This design was run with modified .lib files in place of the original ASAP7 PDK's. Gate delays, capacitances and power were changed (see the excerpt below), so these are not the results of the original ASAP7. The PDK's .lef, .gds and wire RC files are unchanged.

--- src/rtl/branch_target_if.sv ---
// Branch-target handshake: request/operands from the sequencer,
// PC-load strobes and busy/done status back to it.
interface branch_target_if #(
  parameter int PC_WIDTH = 16
);
  logic                branch;
  logic [7:0]          offset;
  logic [PC_WIDTH-1:0] pc_in;
  logic [PC_WIDTH-1:0] target_pc;
  logic                pc_load;
  logic                busy;
  logic                page_cross;
  logic                done;

  modport master (
    output branch, offset, pc_in,
    input  target_pc, pc_load, busy,
    input  page_cross, done
  );

  modport slave (
    input  branch, offset, pc_in,
    output target_pc, pc_load, busy,
    output page_cross, done
  );
endinterface

--- src/rtl/branch_target.sv ---
// Taken-branch target: low-byte add, then an optional PCH
// fix-up cycle on page cross (6502 timing).
module branch_target #(
  parameter bit PAGE_FIX_CYCLE = 1'b1,
  parameter int PC_WIDTH       = 16
) (
  input logic            clk_2,
  input logic            rst,
  branch_target_if.slave bus
);

  typedef enum logic [1:0] {
    S_IDLE,
    S_ADD_LOW,
    S_FIX_HIGH
  } state_t;

  state_t r_state;
  state_t w_state_nx;

  logic [7:0] r_pch;
  logic [7:0] r_pcl;
  logic [7:0] r_off;

  logic [PC_WIDTH-1:0] r_target;
  logic                r_pc_load;
  logic                r_busy;
  logic                r_page_cross;
  logic                r_done;

  logic [PC_WIDTH-1:0] w_target_nx;
  logic                w_load_nx;
  logic                w_busy_nx;
  logic                w_pcx_nx;
  logic                w_done_nx;

  logic       w_take;
  logic [8:0] w_sum_in;
  logic       w_fix_in;
  logic [7:0] w_adj_in;
  logic [8:0] w_sum_r;
  logic       w_fix_r;
  logic [7:0] w_adj_r;

  assign w_take = (r_state == S_IDLE) && bus.branch;

  // Operands straight from the bus feed the ADD_LOW outputs
  assign w_sum_in = {1'b0, bus.pc_in[7:0]}
                  + {1'b0, bus.offset};
  assign w_fix_in = w_sum_in[8] ^ bus.offset[7];
  assign w_adj_in = bus.offset[7]
                  ? bus.pc_in[15:8] - 8'd1
                  : bus.pc_in[15:8] + 8'd1;

  // Latched operands feed the FIX_HIGH outputs
  assign w_sum_r = {1'b0, r_pcl} + {1'b0, r_off};
  assign w_fix_r = w_sum_r[8] ^ r_off[7];
  assign w_adj_r = r_off[7] ? r_pch - 8'd1
                            : r_pch + 8'd1;

  always_ff @(posedge clk_2 or posedge rst) begin
    if (rst) begin
      r_state <= S_IDLE;
    end else begin
      r_state <= w_state_nx;
    end
  end

  always_comb begin
    w_state_nx = r_state;
    unique case (r_state)
      S_IDLE: begin
        if (bus.branch) w_state_nx = S_ADD_LOW;
      end
      S_ADD_LOW: begin
        if (w_fix_r && PAGE_FIX_CYCLE)
          w_state_nx = S_FIX_HIGH;
        else
          w_state_nx = S_IDLE;
      end
      S_FIX_HIGH: w_state_nx = S_IDLE;
      default:    w_state_nx = S_IDLE;
    endcase
  end

  always_comb begin
    w_target_nx = r_target;
    w_load_nx   = 1'b0;
    w_busy_nx   = 1'b0;
    w_pcx_nx    = 1'b0;
    w_done_nx   = 1'b0;
    unique case (1'b1)
      w_take: begin
        w_load_nx = 1'b1;
        w_busy_nx = 1'b1;
        if (w_fix_in && !PAGE_FIX_CYCLE) begin
          w_target_nx = {w_adj_in, w_sum_in[7:0]};
          w_pcx_nx    = 1'b1;
          w_done_nx   = 1'b1;
        end else begin
          w_target_nx = {bus.pc_in[15:8],
                         w_sum_in[7:0]};
          w_done_nx   = !w_fix_in;
        end
      end
      (w_state_nx == S_FIX_HIGH): begin
        w_target_nx = {w_adj_r, w_sum_r[7:0]};
        w_load_nx   = 1'b1;
        w_busy_nx   = 1'b1;
        w_pcx_nx    = 1'b1;
        w_done_nx   = 1'b1;
      end
      default: ;
    endcase
  end

  always_ff @(posedge clk_2 or posedge rst) begin
    if (rst) begin
      r_pch        <= 8'h00;
      r_pcl        <= 8'h00;
      r_off        <= 8'h00;
      r_target     <= '0;
      r_pc_load    <= 1'b0;
      r_busy       <= 1'b0;
      r_page_cross <= 1'b0;
      r_done       <= 1'b0;
    end else begin
      if (w_take) begin
        r_pch <= bus.pc_in[15:8];
        r_pcl <= bus.pc_in[7:0];
        r_off <= bus.offset;
      end
      r_target     <= w_target_nx;
      r_pc_load    <= w_load_nx;
      r_busy       <= w_busy_nx;
      r_page_cross <= w_pcx_nx;
      r_done       <= w_done_nx;
    end
  end

  assign bus.target_pc  = r_target;
  assign bus.pc_load    = r_pc_load;
  assign bus.busy       = r_busy;
  assign bus.page_cross = r_page_cross;
  assign bus.done       = r_done;

endmodule

--- src/flat_wrapper.sv ---
// flat-port wrapper written by rule: the top's interface ports become plain ports
module branch_target_flat 
#(
  parameter bit PAGE_FIX_CYCLE = 1'b1,
  parameter int PC_WIDTH       = 16
)
  (clk_2, rst, bus_branch, bus_offset, bus_pc_in, bus_target_pc, bus_pc_load, bus_busy, bus_page_cross, bus_done);
  branch_target_if #(.PC_WIDTH(PC_WIDTH)) bus_i ();
  input logic clk_2;
  input logic rst;
  input wire logic [$bits(bus_i.branch)-1:0] bus_branch;
  input wire logic [$bits(bus_i.offset)-1:0] bus_offset;
  input wire logic [$bits(bus_i.pc_in)-1:0] bus_pc_in;
  output wire logic [$bits(bus_i.target_pc)-1:0] bus_target_pc;
  output wire logic [$bits(bus_i.pc_load)-1:0] bus_pc_load;
  output wire logic [$bits(bus_i.busy)-1:0] bus_busy;
  output wire logic [$bits(bus_i.page_cross)-1:0] bus_page_cross;
  output wire logic [$bits(bus_i.done)-1:0] bus_done;
  assign bus_i.branch = bus_branch;
  assign bus_i.offset = bus_offset;
  assign bus_i.pc_in = bus_pc_in;
  assign bus_target_pc = bus_i.target_pc;
  assign bus_pc_load = bus_i.pc_load;
  assign bus_busy = bus_i.busy;
  assign bus_page_cross = bus_i.page_cross;
  assign bus_done = bus_i.done;
  branch_target #(.PAGE_FIX_CYCLE(PAGE_FIX_CYCLE), .PC_WIDTH(PC_WIDTH)) u_core (.clk_2(clk_2), .rst(rst), .bus(bus_i));
endmodule
--- config.mk ---
export PLATFORM = asap7
export DESIGN_NAME = branch_target_flat
export DESIGN_NICKNAME = d
export VERILOG_FILES = /design/src/rtl/branch_target_if.sv /design/src/rtl/branch_target.sv /design/src/flat_wrapper.sv
export SDC_FILE = /design/constraint.sdc
export NUM_CORES = 1
export LEC_CHECK = 0
export ABC_AREA = 1
export BUFFER_PORTS_ARGS = -buffer_cell BUFx2_ASAP7_75t_R
export CAP_MARGIN = 20
export CORE_MARGIN = 1.5
export CORE_UTILIZATION = 38
export CORNER = WC
export DETAILED_ROUTE_END_ITERATION = 7
export HOLD_SLACK_MARGIN = 2.0
export PLACE_DENSITY = 0.68
export SYNTH_ARGS = -nofsm -noshare
export SYNTH_HDL_FRONTEND = slang
export SYNTH_SLANG_ARGS = --single-unit
export TNS_END_PERCENT = 5
export WC_NLDM_LIB_FILES = /design/modified/asap7sc7p5t_AO_RVT_SS_nldm_211120.lib /design/modified/asap7sc7p5t_INVBUF_RVT_SS_nldm_220122.lib /design/modified/asap7sc7p5t_OA_RVT_SS_nldm_211120.lib /design/modified/asap7sc7p5t_SIMPLE_RVT_SS_nldm_211120.lib /design/modified/asap7sc7p5t_SEQ_RVT_SS_nldm_220123.lib
--- constraint.sdc ---
# times in ps, capacitances in fF
create_clock -name clk_2 -period 1780 [get_ports clk_2]
set_clock_uncertainty 15 [all_clocks]
set_input_delay 356 -clock clk_2 [delete_from_list [all_inputs] [get_ports clk_2]]
set_output_delay 356 -clock clk_2 [all_outputs]
set_load 5 [all_outputs]
--- asap7_excerpts/config.mk ---
# Excerpt of asap7/config.mk
# A value set with ?= is a default, which the design's own settings replace.
export DONT_USE_CELLS          = *x1p*_ASAP7* *xp*_ASAP7*
export DONT_USE_CELLS          += SDF* ICG*
export IO_PLACER_H             ?= M4
export IO_PLACER_V             ?= M5
export PLACE_DENSITY ?= 0.60
export MIN_ROUTING_LAYER       ?= M2
export MIN_CLK_ROUTING_LAYER   ?= M4
export MAX_ROUTING_LAYER       ?= M7
--- asap7_excerpts/tech.lef ---
# Excerpt of asap7/lef/asap7_tech_1x_201209.lef
LAYER M2
  TYPE ROUTING ;
  DIRECTION HORIZONTAL ;
  WIDTH 0.018 ;
  PITCH 0.045 0.036 ;
END M2
LAYER M3
  TYPE ROUTING ;
  DIRECTION VERTICAL ;
  PITCH 0.036 ;
  WIDTH 0.018 ;
END M3
LAYER M4
  TYPE ROUTING ;
  DIRECTION HORIZONTAL ;
  PITCH 0.048 ;
  WIDTH 0.024 ;
END M4
LAYER M5
  TYPE ROUTING ;
  DIRECTION VERTICAL ;
  PITCH 0.048 ;
  WIDTH 0.024 ;
END M5
LAYER M6
  TYPE ROUTING ;
  DIRECTION HORIZONTAL ;
  PITCH 0.064 ;
  WIDTH 0.032 ;
END M6
LAYER M7
  TYPE ROUTING ;
  DIRECTION VERTICAL ;
  PITCH 0.064 ;
  WIDTH 0.032 ;
  TYPE ROUTING ;
  DIRECTION VERTICAL ;
END M7
# Excerpt of asap7/lef/asap7sc7p5t_28_R_1x_220121a.lef
SITE asap7sc7p5t
  CLASS CORE ;
  SIZE 0.054 BY 0.270 ;
END asap7sc7p5t
--- asap7_excerpts/setRC.tcl ---
# Excerpt of asap7/setRC.tcl
# kohm/um and fF/um, for estimates until the routed wires are extracted.
set_layer_rc -layer M2 -resistance 4.62311E-02 -capacitance 1.84542E-01
set_layer_rc -layer M3 -resistance 3.63251E-02 -capacitance 1.53955E-01
set_layer_rc -layer M4 -resistance 2.03083E-02 -capacitance 1.89434E-01
set_layer_rc -layer M5 -resistance 1.93005E-02 -capacitance 1.71593E-01
set_layer_rc -layer M6 -resistance 1.18619E-02 -capacitance 1.76146E-01
set_layer_rc -layer M7 -resistance 1.25311E-02 -capacitance 1.47030E-01
set_wire_rc -signal -resistance 3.23151E-02 -capacitance 1.73323E-01
set_wire_rc -clock -resistance 5.13971E-02 -capacitance 1.44549E-01
--- asap7_excerpts/modified/cells.lib ---
/* modified .lib: these are not the original PDK's values */
/* Excerpt of the modified library that the flow read. Cells: for some kinds of gate, the type with
   the most total area after synthesis (run 1). Some cells of the worst setup path after layout (run
   1) are included. Some of that path's arcs have their delay table, with only the index points near
   the path's slews and loads. Of an arc's conditions, only those that set its delay on the path are
   kept. The other tables are samples, cut to their first index points. All files have the units and
   conditions of the first. Everything else is left out. */
/* /design/modified/asap7sc7p5t_AO_RVT_SS_nldm_211120.lib (modified) */
library (asap7sc7p5t_AO_RVT_SS_nldm_211120) {
  delay_model : table_lookup;
  capacitive_load_unit (1,ff);
  leakage_power_unit : "1pW";
  time_unit : "1ps";
  voltage_unit : "1V";
  nom_voltage : 0.63;
  lu_table_template (delay_template_7x7_x1) {
    variable_1 : input_net_transition;
    variable_2 : total_output_net_capacitance;
  }
  power_lut_template (power_template_7x7_x1) {
    variable_1 : input_transition_time;
    variable_2 : total_output_net_capacitance;
  }
  cell (AOI21x1_ASAP7_75t_R) {
    area : 0.11664;
    leakage_power () {
      value : 1483.19;
    }
    pin (Y) {
      direction : output;
      function : "(!A1 * !B) + (!A2 * !B)";
      timing () {
        related_pin : "A2";
        timing_sense : negative_unate;
        timing_type : combinational;
        cell_rise (delay_template_7x7_x1) {
          index_1 ("40, 80, 160");
          index_2 ("11.52, 23.04");
          values ( \
            "81.4363, 145.431", \
            "90.4693, 154.121", \
            "107.63, 172.534" \
          );
        }
      }
      internal_power () {
        related_pin : "B";
        when : "(!A1 * !A2)";
        rise_power (power_template_7x7_x1) {
          index_1 ("5, 10, 20");
          index_2 ("0.36, 0.72");
          values ( \
            "0.292952, 0.296539", \
            "0.287903, 0.289806", \
            "0.282076, 0.28395" \
          );
        }
      }
    }
    pin (A1) {
      direction : input;
      capacitance : 0.833855;
    }
    pin (A2) {
      direction : input;
      capacitance : 0.717135;
    }
    pin (B) {
      direction : input;
      capacitance : 0.863743;
    }
  }
}
/* /design/modified/asap7sc7p5t_INVBUF_RVT_SS_nldm_220122.lib (modified) */
library (asap7sc7p5t_INVBUF_RVT_SS_nldm_211120) {
  lu_table_template (delay_template_7x7_x1) {
    variable_1 : input_net_transition;
    variable_2 : total_output_net_capacitance;
  }
  cell (BUFx2_ASAP7_75t_R) {
    area : 0.0729;
    leakage_power () {
      value : 1225.84;
    }
    pin (Y) {
      direction : output;
      function : "A";
      timing () {
        related_pin : "A";
        timing_sense : positive_unate;
        timing_type : combinational;
        cell_rise (delay_template_7x7_x1) {
          index_1 ("5, 10, 20");
          index_2 ("1.44, 2.88");
          values ( \
            "23.6749, 28.8137", \
            "25.5151, 30.6768", \
            "29.0001, 34.1153" \
          );
        }
      }
    }
    pin (A) {
      direction : input;
      capacitance : 0.390005;
    }
  }
  cell (INVx1_ASAP7_75t_R) {
    area : 0.04374;
    leakage_power () {
      value : 714.23;
    }
    pin (Y) {
      direction : output;
      function : "!A";
      timing () {
        related_pin : "A";
        timing_sense : negative_unate;
        timing_type : combinational;
        cell_rise (delay_template_7x7_x1) {
          index_1 ("40, 80, 160, 320");
          index_2 ("1.44, 2.88");
          values ( \
            "40.2393, 55.3587", \
            "54.0023, 74.886", \
            "71.7915, 100.972", \
            "94.8051, 134.41" \
          );
        }
      }
    }
    pin (A) {
      direction : input;
      capacitance : 0.515102;
    }
  }
}
/* /design/modified/asap7sc7p5t_OA_RVT_SS_nldm_211120.lib (modified) */
library (asap7sc7p5t_OA_RVT_SS_nldm_211120) {
  lu_table_template (delay_template_7x7_x1) {
    variable_1 : input_net_transition;
    variable_2 : total_output_net_capacitance;
  }
  cell (OAI21x1_ASAP7_75t_R) {
    area : 0.11664;
    leakage_power () {
      value : 1030.97;
    }
    pin (Y) {
      direction : output;
      function : "(!A1 * !A2) + (!B)";
      timing () {
        related_pin : "A2";
        timing_sense : negative_unate;
        timing_type : combinational;
        cell_fall (delay_template_7x7_x1) {
          index_1 ("5, 10, 20");
          index_2 ("2.88, 5.76, 11.52");
          values ( \
            "25.1599, 40.6238, 71.4972", \
            "26.8997, 42.3981, 73.2615", \
            "30.1745, 45.7079, 76.624" \
          );
        }
      }
    }
    pin (A1) {
      direction : input;
      capacitance : 0.945981;
    }
    pin (A2) {
      direction : input;
      capacitance : 0.804418;
    }
    pin (B) {
      direction : input;
      capacitance : 1.07416;
    }
  }
}
/* /design/modified/asap7sc7p5t_SIMPLE_RVT_SS_nldm_211120.lib (modified) */
library (asap7sc7p5t_SIMPLE_RVT_SS_nldm_211120) {
  lu_table_template (delay_template_7x7_x1) {
    variable_1 : input_net_transition;
    variable_2 : total_output_net_capacitance;
  }
  power_lut_template (power_template_7x7_x1) {
    variable_1 : input_transition_time;
    variable_2 : total_output_net_capacitance;
  }
  cell (AND2x2_ASAP7_75t_R) {
    area : 0.08748;
    leakage_power () {
      value : 2574.64;
    }
    pin (Y) {
      direction : output;
      function : "(A * B)";
      timing () {
        related_pin : "A";
        timing_sense : positive_unate;
        timing_type : combinational;
        cell_rise (delay_template_7x7_x1) {
          index_1 ("40, 80");
          index_2 ("1.44, 2.88");
          values ( \
            "33.5256, 38.5565", \
            "40.3006, 45.5589" \
          );
        }
      }
    }
    pin (A) {
      direction : input;
      capacitance : 0.469871;
    }
    pin (B) {
      direction : input;
      capacitance : 0.514907;
    }
  }
  cell (FAx1_ASAP7_75t_R) {
    area : 0.20412;
    leakage_power () {
      value : 2414.22;
    }
    pin (CON) {
      direction : output;
      function : "(!A * !B) + (!A * !CI) + (!B * !CI)";
      timing () {
        related_pin : "B";
        timing_sense : negative_unate;
        timing_type : combinational;
        when : "(A * !CI)";
        cell_fall (delay_template_7x7_x1) {
          index_1 ("40, 80");
          index_2 ("0.72, 1.44");
          values ( \
            "40.9655, 49.0777", \
            "54.0569, 64.4297" \
          );
        }
      }
    }
    pin (SN) {
      direction : output;
      function : "(A * B * !CI) + (A * !B * CI) + (!A * B * CI) + (!A * !B * !CI)";
    }
    pin (A) {
      direction : input;
      capacitance : 1.69823;
    }
    pin (B) {
      direction : input;
      capacitance : 1.85817;
    }
    pin (CI) {
      direction : input;
      capacitance : 1.41006;
    }
  }
  cell (NAND2x1_ASAP7_75t_R) {
    area : 0.08748;
    leakage_power () {
      value : 744.527;
    }
    pin (Y) {
      direction : output;
      function : "(!A) + (!B)";
      timing () {
        related_pin : "A";
        timing_sense : negative_unate;
        timing_type : combinational;
        cell_rise (delay_template_7x7_x1) {
          index_1 ("5, 10, 20");
          index_2 ("0.72, 1.44, 2.88");
          values ( \
            "23.0972, 30.421, 44.76", \
            "25.6342, 33.0209, 47.4194", \
            "31.093, 38.4348, 52.8338" \
          );
        }
      }
    }
    pin (A) {
      direction : input;
      capacitance : 0.712172;
    }
    pin (B) {
      direction : input;
      capacitance : 0.711822;
    }
  }
  cell (NOR2x1_ASAP7_75t_R) {
    area : 0.08748;
    leakage_power () {
      value : 1311.95;
    }
    pin (Y) {
      direction : output;
      function : "(!A * !B)";
      timing () {
        related_pin : "B";
        timing_sense : negative_unate;
        timing_type : combinational;
        cell_rise (delay_template_7x7_x1) {
          index_1 ("20, 40");
          index_2 ("2.88, 5.76, 11.52");
          values ( \
            "29.3963, 47.0336, 82.0699", \
            "35.4819, 53.1034, 88.25" \
          );
        }
      }
      internal_power () {
        related_pin : "B";
        rise_power (power_template_7x7_x1) {
          index_1 ("5, 10");
          index_2 ("0.72, 1.44");
          values ( \
            "0.322313, 0.327004", \
            "0.313672, 0.319298" \
          );
        }
      }
    }
    pin (A) {
      direction : input;
      capacitance : 1.06243;
    }
    pin (B) {
      direction : input;
      capacitance : 1.07989;
    }
  }
  cell (OR2x2_ASAP7_75t_R) {
    area : 0.08748;
    leakage_power () {
      value : 2174.84;
    }
    pin (Y) {
      direction : output;
      function : "(A) + (B)";
      timing () {
        related_pin : "A";
        timing_sense : positive_unate;
        timing_type : combinational;
        cell_rise (delay_template_7x7_x1) {
          index_1 ("5, 10");
          index_2 ("1.44, 2.88");
          values ( \
            "31.5406, 37.9562", \
            "33.8174, 40.227" \
          );
        }
      }
    }
    pin (A) {
      direction : input;
      capacitance : 0.387888;
    }
    pin (B) {
      direction : input;
      capacitance : 0.399193;
    }
  }
  cell (TIEHIx1_ASAP7_75t_R) {
    area : 0.04374;
    leakage_power () {
      value : 1.23009;
    }
    pin (H) {
      direction : output;
      function : "1";
    }
  }
  cell (XOR2x2_ASAP7_75t_R) {
    area : 0.16038;
    leakage_power () {
      value : 1942;
    }
    pin (Y) {
      direction : output;
      function : "(A * !B) + (!A * B)";
      timing () {
        related_pin : "A";
        timing_sense : positive_unate;
        timing_type : combinational;
        when : "!B";
        cell_rise (delay_template_7x7_x1) {
          index_1 ("5, 10, 20");
          index_2 ("1.44, 2.88, 5.76");
          values ( \
            "39.1999, 46.4454, 58.9293", \
            "40.9284, 48.1584, 60.6335", \
            "43.9059, 51.1357, 63.5907" \
          );
        }
      }
    }
    pin (A) {
      direction : input;
      capacitance : 0.813365;
    }
    pin (B) {
      direction : input;
      capacitance : 0.86511;
    }
  }
}
/* /design/modified/asap7sc7p5t_SEQ_RVT_SS_nldm_220123.lib (modified) */
library (asap7sc7p5t_SEQ_RVT_SS_nldm_220123) {
  lu_table_template (delay_template_7x7) {
    variable_1 : input_net_transition;
    variable_2 : total_output_net_capacitance;
  }
  power_lut_template (passive_power_template_7x1) {
    variable_1 : input_transition_time;
  }
  cell (DFFASRHQNx1_ASAP7_75t_R) {
    area : 0.37908;
    leakage_power () {
      value : 4605.05;
    }
    pin (QN) {
      direction : output;
      function : "IQN";
      timing () {
        related_pin : "CLK";
        timing_sense : non_unate;
        timing_type : rising_edge;
        cell_fall (delay_template_7x7) {
          index_1 ("10, 20, 40");
          index_2 ("2.88, 5.76");
          values ( \
            "127.957, 152.806", \
            "132.414, 157.273", \
            "140.78, 165.622" \
          );
        }
      }
    }
    pin (CLK) {
      direction : input;
      capacitance : 0.347186;
      internal_power () {
        when : "(!D * !RESETN * !SETN * !QN)";
        rise_power (passive_power_template_7x1) {
          index_1 ("5, 10");
          values ( \
            "0.208023, 0.206482" \
          );
        }
      }
    }
    pin (D) {
      direction : input;
      capacitance : 0.422249;
    }
    pin (RESETN) {
      direction : input;
      capacitance : 0.56322;
    }
    pin (SETN) {
      direction : input;
      capacitance : 0.821128;
    }
    ff (IQN,IQNN) {
      clear : "!SETN";
      clocked_on : "CLK";
      next_state : "!D";
      preset : "!RESETN";
    }
  }
}
The following results are with the modified .lib, not the original.
---- Cells and area after synthesis (run 1), for the excerpt's cell types ----
cells by type
  cell                           count  area (um^2)
  DFFASRHQNx1                    44     16.680
  AOI21x1                        43     5.016
  NOR2x1                         53     4.636
  AND2x2                         37     3.237
  BUFx2                          36     2.624
  INVx1                          59     2.581
  XOR2x2                         13     2.085
  OAI21x1                        11     1.283
  NAND2x1                        10     0.875
  FAx1                           3      0.612
  OR2x2                          1      0.087
  TIEHIx1                        1      0.044
  types not in the excerpt (17)  83     9.229
  total                          394    48.989

---- Cell delays on the worst setup path of the routed design (run 1) ----
With extracted wires. A load is pins plus wire; the timer also models wire resistance, so a delay can differ from the table's value at that load.
launch
  kind .................................... reg-to-reg
  launch clock arrival .................... 76.0 ps
arc by arc
  cell         timing arc  transitions   input wire delay (ps)  input transition (ps)  load capacitance (fF)  cell delay (ps)  output arrival (ps)
  DFFASRHQNx1  CLK to QN   rise to fall  0.0                    31.8                   3.55                   143.0            218.9
  INVx1        A to Y      fall to rise  0.4                    82.0                   1.90                   61.2             280.5
  FAx1         B to CON    rise to fall  0.1                    74.7                   0.58                   50.4             331.0
  INVx1        A to Y      fall to rise  0.0                    52.3                   1.76                   48.1             379.2
  AOI211x1     A2 to Y     rise to fall  0.2                    58.5                   1.13                   36.6             415.9
  NOR2x1       B to Y      fall to rise  0.1                    39.9                   3.02                   36.1             452.1
  AND2x2       A to Y      rise to rise  0.4                    51.7                   0.88                   33.5             486.0
  OAI21x1      A2 to Y     rise to fall  0.1                    13.7                   6.72                   48.2             534.3
  AOI21x1      A2 to Y     fall to rise  1.1                    107.6                  13.25                  105.7            641.0
  INVx3        A to Y      rise to fall  0.6                    183.9                  6.85                   83.4             725.0
  OAI21x1      A2 to Y     fall to rise  0.9                    97.3                   0.59                   35.5             761.5
end of the path
  data arrival time ....................... 761.5 ps
  required time ........................... 1800.9 ps
  setup slack ............................. 1039.4 ps

The following results are with the modified .lib, not the original.
==> results of run 1 <==
-- registers in the layout, summed over array words and instances, names as in the netlist --
register               cells
u_core.bus.target_pc      16
u_core.bus.page_cross      1
u_core.bus.done            1
u_core.r_pch               8
u_core.r_state             1
u_core.r_off               8
u_core.r_pcl               8
u_core.bus.pc_load         1
-- layout by cell type, fill, tap and decap left out, drive strengths merged --
cell	netlist	routed
OA21	5	5
XNOR2	5	5
FA	3	3
AOI21	43	43
OAI22	1	1
DFFASRHQN	44	44
AND2	38	38
AOI22	4	4
AND3	4	4
BUF	40	55
OR3	1	1
AO21	36	36
TIEHI	1	44
OAI21	11	11
XOR2	13	13
NAND2	15	15
OR2	1	1
NOR2	56	56
INV	65	65
AOI211	7	7
AOI221	1	1
-- cells by family (layout without fill, tap and decap cells) --
group	count (synthesis)	in the layout	synth area share (%)
buffers and inverters	105	120	12.4
other	1	44	0.0893
AO/OA/AOI/OAI	108	108	24.7
XOR/XNOR	18	18	5.89
adder cells (fa/ha/maj)	3	3	1.25
flip-flops	44	44	34.0
AND/OR/NAND/NOR	115	115	21.6
-- metal layers --
layer / global-route usage, % / part of all wire, %
M2: 11.4 / 42
M3: 10.2 / 49
M4: 1.88 / 6.6
M5: 1.28 / 2.6
M6: 0 / 0
M7: 0 / 0
-- power by group --
| group | internal, mW | switching [mW] |
|---|---|---|
| registers | 0.0391 | 0.00970 |
| clock network | 0.00785 | 0.00612 |
| logic | 0.0790 | 0.0623 |
-- critical path, cell delays in order (launching register included) --
cell and delay [ps]:
DFFASRHQNx1 143, INVx1 61, FAx1 50, INVx1 48
AOI211x1 37, NOR2x1 36, AND2x2 34, OAI21x1 48
AOI21x1 106, INVx3 83, OAI21x1 36
-- how the worst max path moves through the flow --
stage                           startpoint                              endpoint  slack [ps]
2_1_floorplan                 bus_pc_in[0]   u_core.bus.target_pc[6]$_DFFE_PP0P_        1084
3_3_place_gp                    bus_branch   u_core.bus.target_pc[6]$_DFFE_PP0P_         993
3_5_place_dp                    bus_branch   u_core.bus.target_pc[6]$_DFFE_PP0P_         980
4_1_cts        u_core.r_pcl[1]$_DFFE_PP0P_  u_core.bus.target_pc[13]$_DFFE_PP0P_        1031
5_1_grt        u_core.r_pcl[1]$_DFFE_PP0P_  u_core.bus.target_pc[13]$_DFFE_PP0P_         995
6_report       u_core.r_pcl[1]$_DFFE_PP0P_  u_core.bus.target_pc[13]$_DFFE_PP0P_        1039
-- metrics by stage --
step / instances / hold WS (ps) / worst slack [ps]
after global routing: 534 / 86.3 / 995
after global placement: 527 / 83.8 / 993
final: 534 / 83.0 / 1039
after CTS: 534 / 84.0 / 1031
after floorplan: 437 / 79.9 / 1084
after detailed placement: 527 / 84.1 / 980
-- layout make-up --
type	count	area, µm²	share of cell area (%)
Inverter	65	2.97	5.45
Clock buffer	7	0.744	1.36
Tie cell	44	1.92	3.53
Tap cell	82	2.39	4.38
Sequential cell	44	16.7	30.6
Multi-Input combinational cell	244	26.2	48.0
Timing Repair Buffer	48	3.65	6.68
==> metrics, run 1 <==
DRC=0; fmax=1350 MHz; Slew HR=18.6%; Crit Reg-Reg Endpoint=u_core.bus.target_pc[13]$_DFFE_PP0P_; Iter 0 DRT Violations=30; final antenna diode count=0; GRT Residual Overflow=0; Die W=approximately 14 µm; CTS Root Cell=BUFx4; vias in the first global route=2918; Pleak=around 430 nW; CTS Sinks=between 40 and 50; row cnt=around 40; post-layout util=between 40 and 50%; final hold violation count=0; Overall Power=~0.2 mW; Final Cell Area=54.6 µm²; Worst Hold Class=reg2reg; final WL=831 µm; CTS tree=done; fillcell total=642; Initial Utilization=about two fifths; Post-CTS Setup Repair Bufs=0; reg2reg setup slack=1039 ps; Vias/cell=5.72; critical path type=reg2reg; cts bufs inserted=5; Worst setup EP type=flip-flop; Worst Path Max Fanout=11; Slew Viols, Final=0; status=finished, final reports clean; Synth top area share=between 30 and 40%; Cell Area, Synth=49.0 µm²; Hold Path Depth=1; DIE HEIGHT=approximately 14 µm; WL M4=55 µm; RSZ-0062 raised after global routing=false; CP arrival=between 700 and 800 ps; post-CTS sizing=0; ANT nets after route=0; synth top area cells=DFFASRHQNx1, AOI21x1, NOR2x1, AND2x2, AO21x1; Tmin final=approximately 740 ps; I/O pin count=47; count of unique library cells instantiated by Yosys=29; worst reg2reg startpoint=u_core.r_pcl[1]$_DFFE_PP0P_; Final Setup Violations=0; Syn Area/Cell=around 0.12 µm²; Worst Setup Start Kind=flip-flop; VDD IR-drop max=~0.00080 V; PortBufs=between 40 and 50; max-cap viol count=0; H-tree Lvls=2; cell accounting for the most synthesized area=DFFASRHQNx1; TritonRoute pass-1 iters=2; worst skew pair latency=77 ps; largest net degree at the start of global routing=50; routed wl M3=between 400 and 500 µm; hpwl dp=669 µm; via count=3056; Ys Warns=1; hold-fix buffers at CTS=0; CTS clock-pin slew for the worst setup and hold paths=between 30 and 40 ps; share of cells above drive strength 1=29.2%; area of the core=between 100 and 150 µm²; Max clock buf depth=2; Cells after Synth=slightly below 400; Wirelength per Cell=1.56 µm; most frequent cell after synthesis=INVx1; Routed M2 length=~350 µm; setup TNS=0 ps; register area share after synthesis=34.0%; worst hold endpoint=u_core.bus.target_pc[3]$_DFFE_PP0P_; gp weighted congestion=~0.5; Synth async-reset ratio=100%; FF-to-FF path depth=10; Post-synth top cells=INVx1, NOR2x1, DFFASRHQNx1; Synth Register Bits=44; Area Growth Syn to Fin=11.4%; die area=roughly 200 µm²; placed instance area=~54 µm²; total track usage=between 5 and 6%; CP Data Required Time=roughly 1800 ps; first-pass GRT wire length=1.39 mm; part of the cycle the worst path needs=between 40% and 50%; nets=482; ys flop type=DFFASRHQNx1; PD cells=between 3000 and 4000 mW/mm²; Slew @ Worst Pin=around 260 ps; hold_sp=u_core.bus.target_pc[3]$_DFFE_PP0P_
No activity file was read; power rests on OpenSTA's default activity.
==> run 2, diff against run 1 <==
- clock period: 1780 -> 695 ps (I/O delays scaled with it)
The following results are with the modified .lib, not the original.
==> metrics, run 2 (synthesis gave the netlist of run 1 again) <==
share of cells above drive strength 1=30.6% (+1.4 points); Die W=14.4 µm (unchanged); DIE HEIGHT=14.4 µm (unchanged); register area=16.7 µm² (unchanged); fmax=1600 MHz (+18%); ANT nets after route=0 (unchanged); worst skew pair latency=77 ps (about the same); CTS Sinks=44 (unchanged); PD cells=9630 mW/mm² (+160%); CTS Root Cell=BUFx4; H-tree Lvls=2 (unchanged); RSZ-0062 raised after global routing=false; PortBufs=46 (unchanged); Wirelength per Cell=1.59 µm (+2.0%); Max clock buf depth=2 (unchanged); area of the core=126 µm² (unchanged); Worst Path Max Fanout=11 (unchanged); Hold Path Depth=2 (+1); Tmin final=627 ps (-114 ps); final hold violation count=0 (unchanged); Initial Utilization=39.0% (unchanged); Pleak=445 nW (+4.0%); Area Growth Syn to Fin=13.7%; largest net degree at the start of global routing=45 (-10%); VDD IR-drop max=0.00203 V (+150%); gp weighted congestion=0.525 (+2.2%); commonest non-fill, non-tap cells in the layout=INVx1, NOR2x1, BUFx2; Iter 0 DRT Violations=57 (+90%); hold-fix buffers at CTS=0 (unchanged); Worst setup EP type=flip-flop; GRT Residual Overflow=0 (unchanged); Slew @ Worst Pin=169 ps (-91.1 ps); Final Setup Violations=0 (unchanged); final antenna diode count=0 (unchanged); hpwl dp=695 µm (+3.8%); first-pass GRT wire length=1.47 mm (+5.8%); cts bufs inserted=5 (unchanged); nets=490 (+1.7%); TritonRoute pass-1 iters=3 (+1); total track usage=5.36% (+0.28 points); Slew HR=47.1% (+28 points); Slew Viols, Final=0 (unchanged); flip-flop count of the largest register, all copies and words added=16 (unchanged); vias in the first global route=3094 (+6.0%); via count=3138 (+2.7%); critical path type=reg2reg; CTS tree=done; fillcell total=659 (+2.6%); most common cell after layout, fill and taps aside=INVx1; Worst Hold Class=in2reg; Vias/cell=5.78 (+0.98%); part of the cycle the worst path needs=90.2% (+49 points); Worst Setup Start Kind=flip-flop; final WL=862 µm (+3.7%); row cnt=41 (unchanged); FF-to-FF path depth=12 (+2); Post-CTS Setup Repair Bufs=0 (unchanged); CTS clock-pin slew for the worst setup and hold paths=34 ps (+3 ps); setup TNS=0 ps (unchanged); post-CTS sizing=0 (unchanged); CP Data Required Time=717 ps (-1084 ps); die area=206 µm² (unchanged); max-cap viol count=0 (unchanged); multi-input logic area=26.2 µm² (unchanged); Placement Setup Slack=69.0 ps (-911 ps); CP arrival=649 ps (-113 ps); DRC=0 (unchanged); I/O pin count=47 (unchanged); status=finished, final reports clean; Final WS setup=68.3 ps (-971 ps)
## run 2: changes by cell type in the layout (fill, tap and decap cells not counted), sizes merged
| cell | before | now |
|---|---|---|
| INV | 65 | 67 |
| BUF | 55 | 62 |
## run 2: area by class of cell
class                   instances  area share, %
inverters                      65           5.34
repair buffers                 56           8.64
clock buffers                   6           1.05
flip-flops and latches         44           29.9
tie cells                      44           3.46
multi-input cells             244           47.0
clock inverters                 2          0.236
well taps                      82           4.29
## run 2: worst paths after layout
kind | startpoint | end | slack [ps]
max | u_core.r_pcl[0]$_DFFE_PP0P_ | u_core.bus.target_pc[2]$_DFFE_PP0P_ | 68
min | bus_offset[5] | u_core.r_off[5]$_DFFE_PP0P_ | 65
max reg2reg | u_core.r_pcl[0]$_DFFE_PP0P_ | u_core.bus.target_pc[2]$_DFFE_PP0P_ | 68
min reg2reg | u_core.bus.target_pc[15]$_DFFE_PP0P_ | u_core.bus.target_pc[15]$_DFFE_PP0P_ | 83
max in group asynchronous | rst | u_core.r_off[6]$_DFFE_PP0P_ | 550
min in group asynchronous | rst | u_core.bus.pc_load$_DFF_PP0_ | 74
## run 2: stage by stage
| stage | total power [mW] | hold WS, ps | utilization, % | cell area [µm²] | std cells |
|---|---|---|---|---|---|
| 3_3_place_gp | 0.504 | 84.1 | 43.8 | 55.0 | 535 |
| 3_5_place_dp | 0.507 | 85.4 | 43.8 | 55.0 | 535 |
| 4_1_cts | 0.541 | 63.8 | 44.4 | 55.7 | 543 |
| 2_1_floorplan | 0.477 | 79.9 | - | 50.9 | 437 |
| 6_report | 0.536 | 65.0 | 44.4 | 55.7 | 543 |
| 5_1_grt | 0.561 | 58.4 | 44.4 | 55.7 | 543 |
## run 2: worst max-delay path: stages, from the launching register on
cell,delay (ps)
DFFASRHQNx1,152
NOR2x1,34
FAx1,39
INVx1,47
AOI211x1,37
NOR2x1,35
AND2x2,33
OAI21x1,23
BUFx6f,43
AOI21x1,17
BUFx6f,43
INVx3,40
OAI21x1,28
## run 2: per-layer routing
metal | part of all wire, % | global-route usage, % | wire (µm)
M2 | 42 | 12.6 | 365
M3 | 47 | 10.2 | 406
M4 | 7.3 | 1.93 | 63
M5 | 3.1 | 1.53 | 27
M6 | 0 | 0 | 0
M7 | 0 | 0 | 0
## run 2: report_power, final
part / internal [mW] / total, mW / leakage, nW / switching, mW
clock: 0.0172 / 0.0336 / 7.76 / 0.0163
combinational: 0.214 / 0.376 / 319 / 0.162
sequential: 0.100 / 0.126 / 119 / 0.0260
total: 0.332 / 0.536 / 445 / 0.204
==> run 3, diff against run 2 <==
- CORE_UTILIZATION: 38 -> 30
- PLACE_DENSITY: 0.68 -> 0.59
The following results are with the modified .lib, not the original.
==> metrics, run 3 (synthesis gave the netlist of run 1 again) <==
WL M4=72 µm (+14%); Max clock buf depth=2 (unchanged); I/O pin count=47 (unchanged); final WL=892 µm (+3.5%); Crit Reg-Reg Endpoint=u_core.bus.target_pc[13]$_DFFE_PP0P_; final hold violation count=0 (unchanged); Overall Power=0.528 mW (-1.6%); post-layout util=35.0% (-9.4 points); reg2reg setup slack=54 ps (-14 ps); CP Data Required Time=722 ps (+4 ps); flip-flop count of the largest register, all copies and words added=16 (unchanged); hold-fix buffers at CTS=0 (unchanged); DRC=0 (unchanged); Final Cell Area=55.3 µm² (-0.65%); Die W=15.8 µm (+9.9%); Iter 0 DRT Violations=27 (-53%); CTS Sinks=44 (unchanged); worst skew pair latency=79 ps (+2 ps); worst hold endpoint=u_core.r_off[6]$_DFFE_PP0P_; Cell Count, Final, Fillers Out=548 (+0.92%); total track usage=4.71% (-0.65 points); Post-CTS Setup Repair Bufs=0 (unchanged); post-CTS sizing=0 (unchanged); CTS tree=done; routed wl M3=424 µm (+4.4%); CP arrival=667 ps (+18 ps); Crit. Startpoint=u_core.r_off[1]$_DFFE_PP0P_; share of cells above drive strength 1=30.0% (-0.54 points); DIE HEIGHT=15.8 µm (+9.9%); commonest non-fill, non-tap cells in the layout=INVx1, NOR2x1, BUFx2; Initial Utilization=31.0% (-8.1 points); Worst Path Max Fanout=11 (unchanged); row cnt=46 (+12%); status=finished, final reports clean; setup TNS=0 ps (unchanged); die area=249 µm² (+21%); TritonRoute pass-1 iters=4 (+1); most common cell after layout, fill and taps aside=INVx1; PD cells=9540 mW/mm² (-0.93%); VDD IR-drop max=0.00172 V (-15%); Tmin final=641 ps (+14.0 ps); first-pass GRT wire length=1.49 mm (+1.2%); max-cap viol count=0 (unchanged); largest net degree at the start of global routing=45 (unchanged); cts bufs inserted=5 (unchanged); placed cell count=540 (+0.93%); CTS clock-pin slew for the worst setup and hold paths=34 ps (about the same); area of the core=158 µm² (+26%); FF-to-FF path depth=11 (-1); Placement Setup Slack=20.3 ps (-48.7 ps); fmax=1560 MHz (-2.2%); PortBufs=46 (unchanged); nets=485 (-1.0%); via count=3120 (-0.57%); Slew HR=21.8% (-25 points); GRT Residual Overflow=0 (unchanged); Slew @ Worst Pin=250 ps (+81.0 ps); Area Growth Syn to Fin=12.9%; ANT nets after route=0 (unchanged); worst reg2reg startpoint=u_core.r_off[1]$_DFFE_PP0P_; Vias/cell=5.69 (-1.5%); placed instance area=54.5 µm² (-0.80%); critical path type=reg2reg; vias in the first global route=3094 (unchanged); Pleak=436 nW (-2.0%); Final Setup Violations=0 (unchanged); Worst setup EP type=flip-flop; Wirelength per Cell=1.63 µm (+2.5%); H-tree Lvls=2 (unchanged); hold_sp=bus_offset[6]; Final WS setup=54.2 ps (-14.0 ps); Routed M2 length=360 µm (-1.4%); CTS Root Cell=BUFx4; gp weighted congestion=0.523 (-0.34%); RSZ-0062 raised after global routing=false; hpwl dp=719 µm (+3.4%); hold_ws=63.1 ps (-1.94 ps); Slew Viols, Final=0 (unchanged); part of the cycle the worst path needs=92.2% (+2.0 points); Worst Hold Class=in2reg; final antenna diode count=0 (unchanged); Worst Setup Start Kind=flip-flop; Hold Path Depth=2 (unchanged)
run 3: critical path, cell delays in order, from the launching register on:
cell and delay [ps]:
DFFASRHQNx1 146, INVx1 60, FAx1 43, INVx1 46, AOI211x1 36, NOR2x1 34
AND2x2 33, OAI21x1 47, AOI21x1 30, BUFx6f 42, INVx3 41, OAI21x1 28
run 3: layout make-up:
| class | instances | area [µm²] |
|---|---|---|
| clock inverter | 2 | 0.131 |
| multi-input combinational | 244 | 26.3 |
| tie | 44 | 1.92 |
| sequential | 44 | 16.7 |
| inverter | 65 | 2.99 |
| fill | 804 | 103 |
| clock buffer | 6 | 0.583 |
| tap | 92 | 2.68 |
| timing repair buffer | 51 | 4.08 |
run 3: worst max-delay path by stage:
stage	to	slack [ps]	cells after the start
final	u_core.bus.target_pc[13]$_DFFE_PP0P_	54	11
after detailed placement	u_core.bus.target_pc[6]$_DFFE_PP0P_	20	10
after global placement	u_core.bus.target_pc[6]$_DFFE_PP0P_	36	10
after CTS	u_core.bus.target_pc[6]$_DFFE_PP0P_	19	10
after global routing	u_core.bus.target_pc[1]$_DFFE_PP0P_	18	11
after floorplan	u_core.bus.target_pc[4]$_DFFE_PP0P_	76	11
run 3: layer usage:
metal / vias to the layer above / part of all wire, % / global-route usage (%)
M7: - / 0 / 0
M4: 31 / 8.1 / 2.11
M6: 0 / 0 / 0
M1: 1274 / - / -
M3: 98 / 48 / 9.08
M5: 0 / 3.9 / 1.56
M2: 1717 / 40 / 10.3
run 3: power by group:
group / total [mW] / switching [mW] / internal [mW]
Clock: 0.0341 / 0.0169 / 0.0172
Sequential: 0.127 / 0.0270 / 0.100
Combinational: 0.366 / 0.159 / 0.207
Total: 0.528 / 0.203 / 0.325
